--- src/rtl/game_round_ctrl.sv ---
// game_round_ctrl: sequences one timed whack-a-mole round.
// IDLE -> ARM (1 cycle) -> RUN (counts down GAME_SECONDS) -> DONE.
// Emits a level start_out enable, a periodic change_out relight strobe whose
// spacing shrinks as the live score rises, and latches final/high score.
// Optional macro PAUSE_CTRL_EN adds a pause input that freezes a running round.
module game_round_ctrl #(
  parameter int unsigned TICKS_PER_SEC = 50000000,
  parameter int unsigned GAME_SECONDS  = 30,
  parameter int unsigned BASE_INTERVAL = 25000000,
  parameter int unsigned STEP          = 2500000,
  parameter int unsigned MIN_INTERVAL  = 5000000
) (
  input  logic       clk,
  input  logic       rst,
  input  logic       go,
  input  logic [6:0] score_in,
`ifdef PAUSE_CTRL_EN
  input  logic       pause,
`endif
  output logic       start_out,
  output logic       change_out,
  output logic [5:0] time_left,
  output logic       game_over,
  output logic [6:0] final_score,
  output logic [6:0] high_score,
  output logic       new_record
);

  typedef enum logic [1:0] {IDLE, ARM, RUN, DONE} state_t;

  localparam logic [5:0]  GS6   = 6'(GAME_SECONDS);
  localparam logic [31:0] TLAST = 32'(TICKS_PER_SEC) - 32'd1;
  localparam logic [31:0] BASE  = 32'(BASE_INTERVAL);
  localparam logic [31:0] MINI  = 32'(MIN_INTERVAL);

  state_t      state, state_nx;
  logic [31:0] presc, icnt;
  logic [31:0] step_total, cur_interval;
  logic        run_en, presc_wrap, int_hit, fin_wrap;

  // Interval shrinks by STEP every 8 points; saturate at the floor, never negative.
  always_comb begin
    step_total   = 32'(STEP) * {28'd0, score_in[6:3]};
    cur_interval = MINI;
    if (step_total < BASE && (BASE - step_total) > MINI)
      cur_interval = BASE - step_total;
  end

  // Run qualifiers: a paused round behaves as if time stood still.
  always_comb begin
    run_en     = (state == RUN);
`ifdef PAUSE_CTRL_EN
    run_en     = (state == RUN) && !pause;
`endif
    presc_wrap = run_en && (presc == TLAST);
    int_hit    = run_en && (icnt >= cur_interval - 32'd1);
    fin_wrap   = presc_wrap && (time_left == 6'd1);
  end

  // State register.
  always_ff @(posedge clk or negedge rst) begin
    if (!rst) state <= IDLE;
    else      state <= state_nx;
  end

  // Next-state logic; go is only honoured from IDLE or DONE.
  always_comb begin
    state_nx = state;
    case (state)
      IDLE:    if (go) state_nx = ARM;
      ARM:     state_nx = RUN;
      RUN:     if (fin_wrap) state_nx = DONE;
      DONE:    if (go) state_nx = ARM;
      default: state_nx = IDLE;
    endcase
  end

  // Outputs decoded from state; the final-second wrap suppresses any coincident strobe.
  always_comb begin
    start_out  = (state == ARM) || (state == RUN);
    change_out = (state == ARM) || (int_hit && !fin_wrap);
    game_over  = (state == DONE);
  end

  // Round datapath: prescaler, interval counter, countdown and score latches.
  always_ff @(posedge clk or negedge rst) begin
    if (!rst) begin
      presc       <= '0;
      icnt        <= '0;
      time_left   <= GS6;
      final_score <= '0;
      high_score  <= '0;
      new_record  <= 1'b0;
    end else begin
      if (state == ARM) begin
        presc     <= '0;
        icnt      <= '0;
        time_left <= GS6;
      end else if (run_en) begin
        presc <= presc_wrap ? '0 : presc + 32'd1;
        icnt  <= int_hit ? '0 : icnt + 32'd1;
        if (presc_wrap) time_left <= time_left - 6'd1;
      end
      if (fin_wrap) begin
        final_score <= score_in;
        if (score_in > high_score) begin
          high_score <= score_in;
          new_record <= 1'b1;
        end else begin
          new_record <= 1'b0;
        end
      end else if (go && (state == IDLE || state == DONE)) begin
        // cleared on the way into ARM so the flag is low for the whole new round
        new_record <= 1'b0;
      end
    end
  end

endmodule

--- config.mk ---
export PLATFORM = asap7
export DESIGN_NAME = game_round_ctrl
export DESIGN_NICKNAME = d
export VERILOG_FILES = /design/src/rtl/game_round_ctrl.sv
export SDC_FILE = /design/constraint.sdc
export NUM_CORES = 1
export LEC_CHECK = 0
export BUFFER_PORTS_ARGS = -buffer_cell BUFx2_ASAP7_75t_R
export CORE_ASPECT_RATIO = 0.9
export CORE_UTILIZATION = 62
export CORNER = BC
export DETAILED_ROUTE_END_ITERATION = 10
export GPL_TIMING_DRIVEN = 0
export PLACE_DENSITY = 0.83
export REMOVE_ABC_BUFFERS = 1
export SLEW_MARGIN = 20
export SYNTH_ARGS = -nofsm -noshare
export SYNTH_HDL_FRONTEND = slang
export SYNTH_SLANG_ARGS = --single-unit
--- constraint.sdc ---
# times in ps, capacitances in fF
create_clock -name clk -period 432 [get_ports clk]
set_clock_uncertainty 10 [all_clocks]
set_input_delay 21.6 -clock clk [delete_from_list [all_inputs] [get_ports clk]]
set_output_delay 21.6 -clock clk [all_outputs]
set_load 1 [all_outputs]
# Word-level counts from Yosys, hierarchy flattened
# Cells that the tools add are included.
# totals
regBits,87
latchBits,0
ramBits,0
mem_bits_ro,0
output_inout_bits,24
elab_cells,58
n_memories,0
# op_classes
add_sub_neg,5
mul,1
n_div,0
magnitude_cmp,4
eq_ne,7
shift,0
muxes,16
n_bitwise,0
n_reduce_logical,18
# op_table
op,n
$mux W32,7
$add A32 B1 Y32 const B,2
$eq A32 B26 Y1 const B,1
$ge A32 B32 Y1,1
$gt A32 B23 Y1 const B,1
$sub A32 B1 Y32 const B,1
$sub A25 B26 Y27 const A,1
$lt A26 B25 Y1 const B,1
$mul A17 B4 Y21 const A,1
$mux W6,3
$gt A7 B7 Y1,1
$eq A6 B1 Y1 const B,1
$logic_and A1 B1 Y1,6
$pmux W2 S3,1
$reduce_and A2 Y1,3
$reduce_bool A2 Y1,3
$sub A6 B1 Y6 const B,1
$eq A2 B2 Y1 const B,2
$mux W2,2
$ne A2 B1 Y1 const B,2
$logic_or A1 B1 Y1,3
$mux W1,3
$eq A2 B1 Y1 const B,1
$logic_not A2 Y1,1
other kinds (2),2

# Longest topological paths before layout
# Gate-level depths: netlist (run 1).
# depth
ltp_word,11
mapped_depth,13

# Worst setup path after synthesis (run 1)
# Ideal clock, no wire load.
# synth_path
path_type,register -> register
from,register presc[8]
to,register presc[30]
setup_time_ps,14.7
t_arrival_ps,321.1
path_slack_ps,86.2
path_stages_with_launch,11
synth_period_minus_slack_ps,345.8
path_cell_list,DFFASRHQNx1 -> OR5x1 -> OR4x2 -> OR5x1 -> BUFx3 -> OR3x2 -> OR2x6 -> OR5x1 -> OR5x1 -> INVx1 -> AO21x2
# synth_via
elab_chain_len,5
elab_cells_between_ends,6
cone_classes,1 x add/sub; 1 x eq/ne; 3 x mux; 1 x reduce/logical
# synth_lines
element,line_no,source
start: declaration,37,"logic [31:0] presc, icnt;"
start signal: assignment,100,presc <= presc_wrap ? '0 : presc + 32'd1;
branches (longest 2 deep; another with $add A32 B1 Y32),-,
$mux W32 *,100,
$mux W32 *,99,end else if (run_en) begin
$mux W32 *,95,if (state == ARM) begin
# Mark *: on every way between the ends. The select of a mux whose other input is x is not followed.
# A chain may end at the register's enable or synchronous reset.

# Worst setup path in the final report (run 1)
# layout_path
from,register state[1]
to,output port change_out
# layout_via
elab_chain_len,6
elab_cells_between_ends,8
cone_classes,2 x eq/ne; 6 x reduce/logical
# layout_lines
element,line_no,source
start: declaration,36,"state_t state, state_nx;"
start signal: assignment,63,else state <= state_nx;
$eq A2 B2 Y1,51,run_en = (state == RUN);
$logic_and A1 B1 Y1,55,presc_wrap = run_en && (presc == TLAST);
$logic_and A1 B1 Y1,57,fin_wrap = presc_wrap && (time_left == 6'd1);
$logic_not A1 Y1,81,change_out = (state == ARM) || (int_hit && !fin_wrap);
$logic_and A1 B1 Y1,81,
$logic_or A1 B1 Y1 *,81,
end: declaration,21,"output logic change_out,"
# Mark *: on every way between the ends. The rest lies on a longest branch, timed or not.

==> flow_summary.ini, run 1 <==
[drt]
routed_wl_um = 1600
dr.pass1.iters = 4
drc_errors = 0
post_drt_wl_per_cell_um = 1.89
drt_iter0_drc = 200
viasPerCell = 7.55
postRouteAntennaNets = 0
vias = 6379

[floorplanning]
rows = 40
coreArea_um2 = 131
ios = 34
die_h_um = 12.9
fp.dieW_um = 14.2
start_util_pct = 63.2
die-area_um2 = 183

[place]
port_buffers = 33
dpl_worst_slack_ps = -27.9
place_hpwl_um = 1070
placed_cells = 807
dpl_cell_area_um2 = 89.4
gp_congestion = 0.580

[yosys]
synth.avg_cell_area_um2 = 0.129
synthCells = 642
netlist_area_um2 = 82.5
yosysSeqAreaShare_pct = 40.0
synth_cell_types = 40
yosys_most_used_dff = DFFASRHQNx1
yosysMostFrequentCell = INVx1
yosys-top-cells-count = 100 x INVx1, 89 x AO21x1, 87 x DFFASRHQNx1, 39 x AND3x1, 38 x BUFx2
synth_area_leaders = DFFASRHQNx1 40%, AO21x1 9.4%, INVx1 5.3%
ys_seq_elements = 87
synth_top_area_cell = DFFASRHQNx1
synth_fa_ha_area_share_pct = 1.27
synth_compound_area_share_pct = 22.7
ys_warn_count = 1
synth_comb_area_leader = simple AND/OR/NAND/NOR gates
yosys.area_share.simple_pct = 24.0
synthArstFlopShare_pct = 100
netlist.area_leader.share_pct = 40.0
synth_xor_xnor_area_share_pct = 3.11

[grt]
grt_max_degree = 36
gr-total-overflow = 0
gr-usage-m4_pct = 2.94
grt_use_m3_pct = 22.6
grt_pass1_vias = 5693
grt_pass1_wl_um = 2610
top_usage_layer = M2
grt_usage_pct = 10.8
grtUsagem2_pct = 25.8

[setup_path]
end_kind = output port
r2r_start = state[1]$_DFFE_PN0P_
worst_path_max_delay_cell = DFFASRHQNx1
crit_top_cell = NOR2x1
startpoint_type = flip-flop
reg2regPathDepth = 9
cpPeakStageDelay_ps = 58
cp_cell_sequence = INVx2 > NAND2x2 > OR5x1 > NOR2x1 > AND4x1 > AND5x2 > NOR2x1 > AO21x1 > BUFx2
cp.arrival_ps = 385
reg2reg_setup_slack_ps = 60
r2r_end = high_score[0]$_DFFE_PN0P_
worst-setup-path-type = reg2out
cp.required_ps = 400
path_max_fanout = 20

[clock_tree]
clkTransAtPathRegs_ps = 20
clock-sinks = 87
h-tree-depth = 3
root_buffer = BUFx4
cts_tree = done
cts_inserted_buffers = 9
insertion_delay_ps = 50
clockBufferDepth = 2

[sta]
fin_tns_setup_ps = 0
worst_slew_pin_slew_ps = 101
fin_hold_ws_ps = 1.09
fin_crit_sh_pct = 96.5
slew_viol_final = 0
hold_viol = 0
fmaxAchievable_mhz = 2400
final-setup-viol-count = 0
setup_ws_ps = 15.1
period_needed_ps = 417
slew_headroom_pct = 68.4
grt_setup_unrepaired = false

[power]
finalPower_uw = 776
max-vdd-ir-drop_v = 0.00312
leakagePower_nw = 50.3
p_per_area_mw_per_mm2 = 8300

[layout]
fin_cells = 845
drive_gt1_share_pct = 24.3
final_nets = 770
final_area_um2 = 93.5
final_core_util_pct = 71.6
antenna_cells = 0
syn2layout_area_growth_pct = 13.3

[min_path]
holdPathEnd = final_score[3]$_DFFE_PN0P_
min_path_cells = 2
hp-class = in2reg
worstHoldStart = score_in[3]

[run_status]
status = complete, no violations

[flow_run]
cap_violations = 0
-- logic make-up after synthesis --
kind of cell	after synthesis
flops	87
xor+xnor	16
fa+ha+maj	8
buf+inv	140
other cells	1
compound gates	178
simple gates	212
-- critical path: cells and delay by family, from the launching register on --
kind,cells,cell delay [ps]
simple gates,6,205
buf+inv,2,44
flops,1,58
compound gates,1,17
-- placed cells by master, fill, tap and decap left out, types with 15 or more instances in the layout --
cell type / instances
AND2x2: 17
AND3x1: 39
AO21x1: 89
BUFx2: 50
DFFASRHQNx1: 87
INVx1: 99
NAND2x1: 18
NOR2x1: 35
OA21x2: 20
OAI21x1: 17
OR3x1: 31
OR4x1: 18
TIEHIx1: 87
XNOR2x2: 15
-- report_power, final --
| group | switching (mW) | internal (mW) | total [mW] |
|---|---|---|---|
| clock | 0.106 | 0.111 | 0.216 |
| sequential | 0.0232 | 0.204 | 0.228 |
| combinational | 0.199 | 0.133 | 0.332 |
-- cell type report --
class,instances,area [um2]
Clock inverter,3,0.248
Tap cell,80,2.33
Fill cell,620,37.2
Timing Repair Buffer,60,5.34
Multi-Input combinational cell,415,42.6
Tie cell,87,3.81
Inverter,100,4.39
Sequential cell,87,33.0
Clock buffer,13,1.79
-- repair_timing --
| action | 4_1_cts | 5_1_grt |
|---|---|---|
| pin swaps | 1 | 0 |
| endpoints found under the hold margin | 76 | 1 |
| setup buffers | 0 | 4 |
| resized for setup | 3 | 1 |
| setup endpoints to repair | 17 | 2 |
| gates cloned | 1 | 0 |
| hold buffers | 16 | 1 |
-- how the worst max path moves through the flow --
stage | from | end | slack [ps] | cells after the start
2_1_floorplan | state[1]$_DFFE_PN0P_ | high_score[0]$_DFFE_PN0P_ | 28 | 8
3_3_place_gp | state[1]$_DFFE_PN0P_ | change_out | -25 | 9
3_5_place_dp | state[1]$_DFFE_PN0P_ | change_out | -28 | 9
4_1_cts | state[1]$_DFFE_PN0P_ | change_out | 7 | 9
5_1_grt | state[1]$_DFFE_PN0P_ | change_out | 5 | 9
6_report | state[1]$_DFFE_PN0P_ | change_out | 15 | 9
-- per-layer routing --
layer  vias up  routed length, um
M1        2373                  -
M2        3493                566
M3         485                822
M4          28                190
M5           0                 15
M6           0                  0
M7           -                  0
-- flip-flops by register name, summed over array words and instances, names as in the netlist --
register,flops
final_score,7
high_score,7
icnt,32
new_record,1
presc,32
state,2
time_left,6
(Power assumes the default switching activity.)
==> run 2: changes to the inputs <==
--- a/config.mk
+++ b/config.mk
@@ -5,7 +5,7 @@
 export SDC_FILE = /design/constraint.sdc
 export NUM_CORES = 1
 export LEC_CHECK = 0
-export BUFFER_PORTS_ARGS = -buffer_cell BUFx2_ASAP7_75t_R
+export BUFFER_PORTS_ARGS = -buffer_cell BUFx4_ASAP7_75t_R
 export CORE_ASPECT_RATIO = 0.9
 export CORE_UTILIZATION = 62
 export CORNER = BC
==> run 2 against run 1 <==
The flow now finishes with violations (hold timing). Global-route usage is essentially flat. Sequential share of layout area is 0.33 points higher. Worst hold slack lost 5.5 ps. Flip-flop and latch count did not move. Power decreased by 5.2%. Combinational power down 2%.
==> flow_summary.ini, run 2 (same netlist as run 1, synthesis figures left out) <==
[layout]
largestRegisters = icnt x32, presc x32
drive_gt1_share_pct = 23.5
final_area_um2 = 92.6
syn2layout_area_growth_pct = 12.2
fillCellCount = 628
multiInputGateArea_um2 = 42.6
final_nets = 761
layout_commonest_cell = INVx1
antenna_cells = 0
most-common-layout-cells = 99 x INVx1, 89 x AO21x1, 87 x DFFASRHQNx1, 87 x TIEHIx1, 42 x BUFx4
register_area_um2 = 33.0

[floorplanning]
rows = 40
fp.dieW_um = 14.2
die_h_um = 12.9
ios = 34
start_util_pct = 63.2
die-area_um2 = 183
coreArea_um2 = 131

[drt]
wl_m3_um = 819
m4_length_um = 172
drt_iter0_drc = 166
post_drt_wl_per_cell_um = 1.87
drc_errors = 0
m2_length_um = 555
postRouteAntennaNets = 0
routed_wl_um = 1570
vias = 6282
viasPerCell = 7.51
dr.pass1.iters = 4

[setup_path]
cp.arrival_ps = 377
worst_path_max_delay_cell = DFFASRHQNx1
cp_cell_sequence = INVx2 > NAND2x2 > OR5x1 > NOR2x1 > AND4x2 > AND5x2 > NOR2x1 > AO21x1 > BUFx4
cpPeakStageDelay_ps = 59
cp.required_ps = 400
end_kind = output port
startpoint_type = flip-flop
worst-setup-path-type = reg2out
path_max_fanout = 20
crit_top_cell = NOR2x1

[sta]
fin_hold_ws_ps = -4.44
slew_headroom_pct = 42.0
slew_viol_final = 0
period_needed_ps = 408
fmaxAchievable_mhz = 2450
grt_setup_unrepaired = false
fin_crit_sh_pct = 94.5
hold_viol = 4
worst_slew_pin_slew_ps = 186
final-setup-viol-count = 0
fin_tns_setup_ps = 0

[run_status]
violations = hold timing
status = complete, but fails checks

[power]
p_per_area_mw_per_mm2 = 7940
max-vdd-ir-drop_v = 0.00364
leakagePower_nw = 50.3

[place]
dpl_cell_area_um2 = 89.3
place_hpwl_um = 1060
port_buffers = 33
gp_congestion = 0.580

[clock_tree]
root_buffer = BUFx4
clockBufferDepth = 2
cts_inserted_buffers = 9
clock-sinks = 87
cts_tree = done
h-tree-depth = 3
insertion_delay_ps = 50
clkTransAtPathRegs_ps = 21

[grt]
grt_pass1_wl_um = 2620
grt_pass1_vias = 5748
gr-total-overflow = 0
grt_max_degree = 88
grt_usage_pct = 10.8

[min_path]
hp-class = in2async

[flow_run]
cap_violations = 0
## run 2: cell types whose count changed in the layout (fill, tap and decap cells not counted), sizes merged
cell,previous run,this run
INV,103,106
BUF,73,61
## run 2: cell type report
class | instances | area share [%]
flip-flops and latches | 87 | 35.6
clock inverters | 6 | 0.567
inverters | 100 | 4.74
multi-input cells | 415 | 46.0
well taps | 80 | 2.52
repair buffers | 51 | 5.26
clock buffers | 10 | 1.18
tie cells | 87 | 4.11
## run 2: routing by layer
layer	vias to the layer above	GRT usage (%)	share of wire [%]
M7	-	0	0
M6	0	0	0
M5	0	1.82	1.2
M4	22	3.31	11
M3	458	23.4	52
M2	3447	24.4	35
M1	2355	-	-
## run 2: what timing repair did
action,in CTS,in global routing
cloned,1,0
hold buffers,13,0
setup buffers,0,3
endpoints found under the hold margin,61,0
setup endpoints to repair,18,1
resized for setup,5,0
pin swaps,1,0
## run 2: where the power goes
group          internal, mW  switching [mW]
clock                0.0692           0.114
combinational         0.129           0.196
sequential            0.204          0.0231
## run 2: path summary, 6_finish.rpt
kind | cells after the start | end | start | slack (ps)
hold / removal | 2 | presc[4]$_DFFE_PN0P_ | rst | -4
min in group clk | 4 | new_record$_DFFE_PN0P_ | go | 1
setup / recovery | 9 | change_out | state[1]$_DFFE_PN0P_ | 24
setup reg to reg | 9 | presc[30]$_DFFE_PN0P_ | presc[4]$_DFFE_PN0P_ | 65
hold reg to reg | 1 | icnt[25]$_DFFE_PN0P_ | icnt[25]$_DFFE_PN0P_ | 31
max in group asynchronous | 2 | time_left[1]$_DFFE_PN1P_ | rst | 352
## run 2: metrics by stage
step / worst slack (ps) / hold WS, ps / total power, mW / util, % / cells
2_1_floorplan: 27.9 / -14.2 / 0.470 / - / 688
3_3_place_gp: -29.3 / 29.6 / 0.526 / 68.2 / 801
3_5_place_dp: -31.7 / 30.2 / 0.542 / 68.4 / 803
4_1_cts: 7.59 / 0.0903 / 0.728 / 70.7 / 833
5_1_grt: 10.4 / 0.688 / 0.761 / 70.9 / 836
6_report: 23.6 / -4.44 / 0.735 / 70.9 / 836
## run 2: critical path: cells and delay by family (launching register included)
family,cells,cell delay (ps)
AO/OA/AOI/OAI,1,17
buffers and inverters,2,49
flip-flops,1,59
AND/OR/NAND/NOR,6,192
==> run 3: changes to the inputs <==
--- a/config.mk
+++ b/config.mk
@@ -5,13 +5,16 @@
 export SDC_FILE = /design/constraint.sdc
 export NUM_CORES = 1
 export LEC_CHECK = 0
+export ABC_AREA = 1
 export BUFFER_PORTS_ARGS = -buffer_cell BUFx4_ASAP7_75t_R
+export CELL_PAD_IN_SITES_DETAIL_PLACEMENT = 2
+export CELL_PAD_IN_SITES_GLOBAL_PLACEMENT = 2
 export CORE_ASPECT_RATIO = 0.9
-export CORE_UTILIZATION = 62
+export CORE_UTILIZATION = 35
 export CORNER = BC
 export DETAILED_ROUTE_END_ITERATION = 10
 export GPL_TIMING_DRIVEN = 0
-export PLACE_DENSITY = 0.83
+export PLACE_DENSITY_LB_ADDON = 0.1
 export REMOVE_ABC_BUFFERS = 1
 export SLEW_MARGIN = 20
 export SYNTH_ARGS = -nofsm -noshare
==> run 3 against run 2 <==
The flow now finishes without violations. Fmax is 2.9% higher. Synthesized cell count is 1.4% higher. Via count decreased by 6.5%. Largest cell class unchanged. Largest power group is now the clock network.
==> flow_summary.ini, run 3 <==
[floorplanning]
rows = 55
coreArea_um2 = 247
die-area_um2 = 317
die_h_um = 17.0
ios = 34
start_util_pct = 35.4
fp.dieW_um = 18.7

[yosys]
ys_seq_elements = 87
netlist_area_um2 = 87.5
yosysSeqAreaShare_pct = 37.7
synth_area_leaders = DFFASRHQNx1 38%, OAI21x1 8.8%, NOR2x1 8.3%
ys_warn_count = 1
synth.avg_cell_area_um2 = 0.134
synthArstFlopShare_pct = 100
yosys_most_used_dff = DFFASRHQNx1
yosys-top-cells-count = 97 x INVx1, 87 x DFFASRHQNx1, 83 x NOR2x1, 82 x NAND2x1, 66 x OAI21x1
synth_top_area_cell = DFFASRHQNx1
yosysMostFrequentCell = INVx1
synthCells = 651
netlist.area_leader.share_pct = 37.7
synth_cell_types = 43

[layout]
final_core_util_pct = 40.4
most-common-layout-cells = 96 x INVx1, 87 x DFFASRHQNx1, 87 x TIEHIx1
antenna_cells = 0
drive_gt1_share_pct = 19.8
final_nets = 796
layout_commonest_cell = INVx1
final_area_um2 = 99.9
largestRegisters = icnt x32, presc x32
syn2layout_area_growth_pct = 14.1

[grt]
grt_pass1_wl_um = 2960
gr-total-overflow = 0
grt_pass1_vias = 5853
grt_usage_pct = 7.24
grt_max_degree = 88

[setup_path]
path_buf_inv = 2
reg2regPathDepth = 7
critical_path.top_delay_family = simple AND/OR/NAND/NOR gates
worst-setup-path-type = reg2out
startpoint_type = flip-flop
worst_path_max_delay_cell = NOR2x1
cp.required_ps = 400
end_kind = output port
crit_cells = 8
cpPeakStageDelay_ps = 62
cp_cell_sequence = INVx1 > NOR2x1 > AND4x1 > NAND3x1 > NOR2x1 > NOR2x1 > AO21x1 > BUFx4
crit_top_cell = NOR2x1
reg2reg_setup_slack_ps = 101
cp.arrival_ps = 365
path_max_fanout = 17

[clock_tree]
insertion_delay_ps = 51
clockBufferDepth = 2
clkTransAtPathRegs_ps = 22
cts_inserted_buffers = 9
post-cts-setup-buffers = 0
cts_tree = done
h-tree-depth = 3
root_buffer = BUFx4
clock-sinks = 87

[place]
port_buffers = 33
dpl_cell_area_um2 = 96.3
place_hpwl_um = 1360
dpl_worst_slack_ps = 14.7
gp_congestion = 0.521

[sta]
hold_viol = 0
fmaxAchievable_mhz = 2520
slew_headroom_pct = 42.9
grt_setup_unrepaired = false
worst_slew_pin_slew_ps = 183
slew_viol_final = 0
setup_ws_ps = 35.2
period_needed_ps = 397
fin_crit_sh_pct = 91.8
final-setup-viol-count = 0

[min_path]
hp-class = in2reg
min_path_cells = 5

[power]
leakagePower_nw = 53.2
p_per_area_mw_per_mm2 = 4320
finalPower_uw = 431
max-vdd-ir-drop_v = 0.00139

[drt]
post_drt_wl_per_cell_um = 2.02
routed_wl_um = 1820
postRouteAntennaNets = 0
drt_iter0_drc = 144
drc_errors = 0
dr.pass1.iters = 3
viasPerCell = 6.52
vias = 5876

[run_status]
status = complete, no violations

[flow_run]
cap_violations = 0
==> run 3: cell count changes after synthesis, sizes merged, moves of 12 or more <==
cell / change
BUF: -25
OR4: -12
OR3: -35
XOR2: +27
OA211: -12
AND3: -20
NAND2: +70
XNOR2: -12
AO21: -50
NOR2: +50
OAI21: +49
NAND3: +14
==> run 3: kinds of logic (layout without fill, tap and decap cells) <==
group                      after synthesis  in the layout  synth area share [%]
DFF                                     87             87                  37.7
buffers and inverters                  120            174                  7.78
xor gates and xnor gates                31             31                  5.73
other                                    1             87                0.0500
AOI/OAI and AO/OA                      149            149                  19.0
adders and majority gates                3              3                 0.450
and+or+nand+nor                        260            260                  29.3
==> run 3: tightest hold or removal path: cells and delay by family <==
kind,cells,cell delay [ps]
AOI/OAI and AO/OA,1,6
buffers and inverters,4,48
==> run 3: worst paths after layout <==
check,to,start
max in group asynchronous,time_left[1]$_DFFE_PN1P_,rst
max,change_out,state[0]$_DFFE_PN0P_
min reg2reg,icnt[31]$_DFFE_PN0P_,icnt[31]$_DFFE_PN0P_
min,high_score[0]$_DFFE_PN0P_,score_in[0]
max reg2reg,presc[7]$_DFFE_PN0P_,state[1]$_DFFE_PN0P_
min in group asynchronous,presc[3]$_DFFE_PN0P_,rst
==> run 3: report_power, final <==
part	switching, mW	internal, mW	total (mW)
logic	0.0394	0.0190	0.0585
registers	0.000404	0.175	0.175
clock network	0.125	0.0725	0.197
total	0.165	0.266	0.431
==> run 3: metrics by stage <==
stage,setup TNS [ps],cells,hold slack [ps]
CTS,0,899,0.669
finish,0,901,2.88
global route,0,901,1.41
detailed placement,0,867,30.4
floorplan,0,722,-14.2
global placement,-950,865,29.6
==> run 3: what timing repair did <==
| action | CTS | global route |
|---|---|---|
| hold buffers | 16 | 2 |
| resized for setup | 1 | 1 |
| endpoints found under the hold margin | 52 | 3 |
| setup endpoints to repair | 1 | 1 |
==> run 3: layer usage <==
metal | vias to the layer above | global-route usage [%] | routed length, um
M3 | 149 | 15.0 | 911
M5 | 0 | 1.46 | 25
M6 | 0 | 0 | 0
M1 | 2278 | - | -
M2 | 3425 | 17.6 | 818
M4 | 24 | 1.22 | 69
M7 | - | 0 | 0
==> run 3: area by class of cell <==
| cell class | count | area, um2 |
|---|---|---|
| fillers | 1573 | 147 |
| well taps | 110 | 3.21 |
| inverters | 105 | 4.93 |
| repair buffers | 53 | 5.06 |
| multi-input cells | 443 | 47.7 |
| clock buffers | 10 | 1.09 |
| tie cells | 87 | 3.81 |
| clock inverters | 6 | 1.05 |
| flip-flops and latches | 87 | 33.0 |
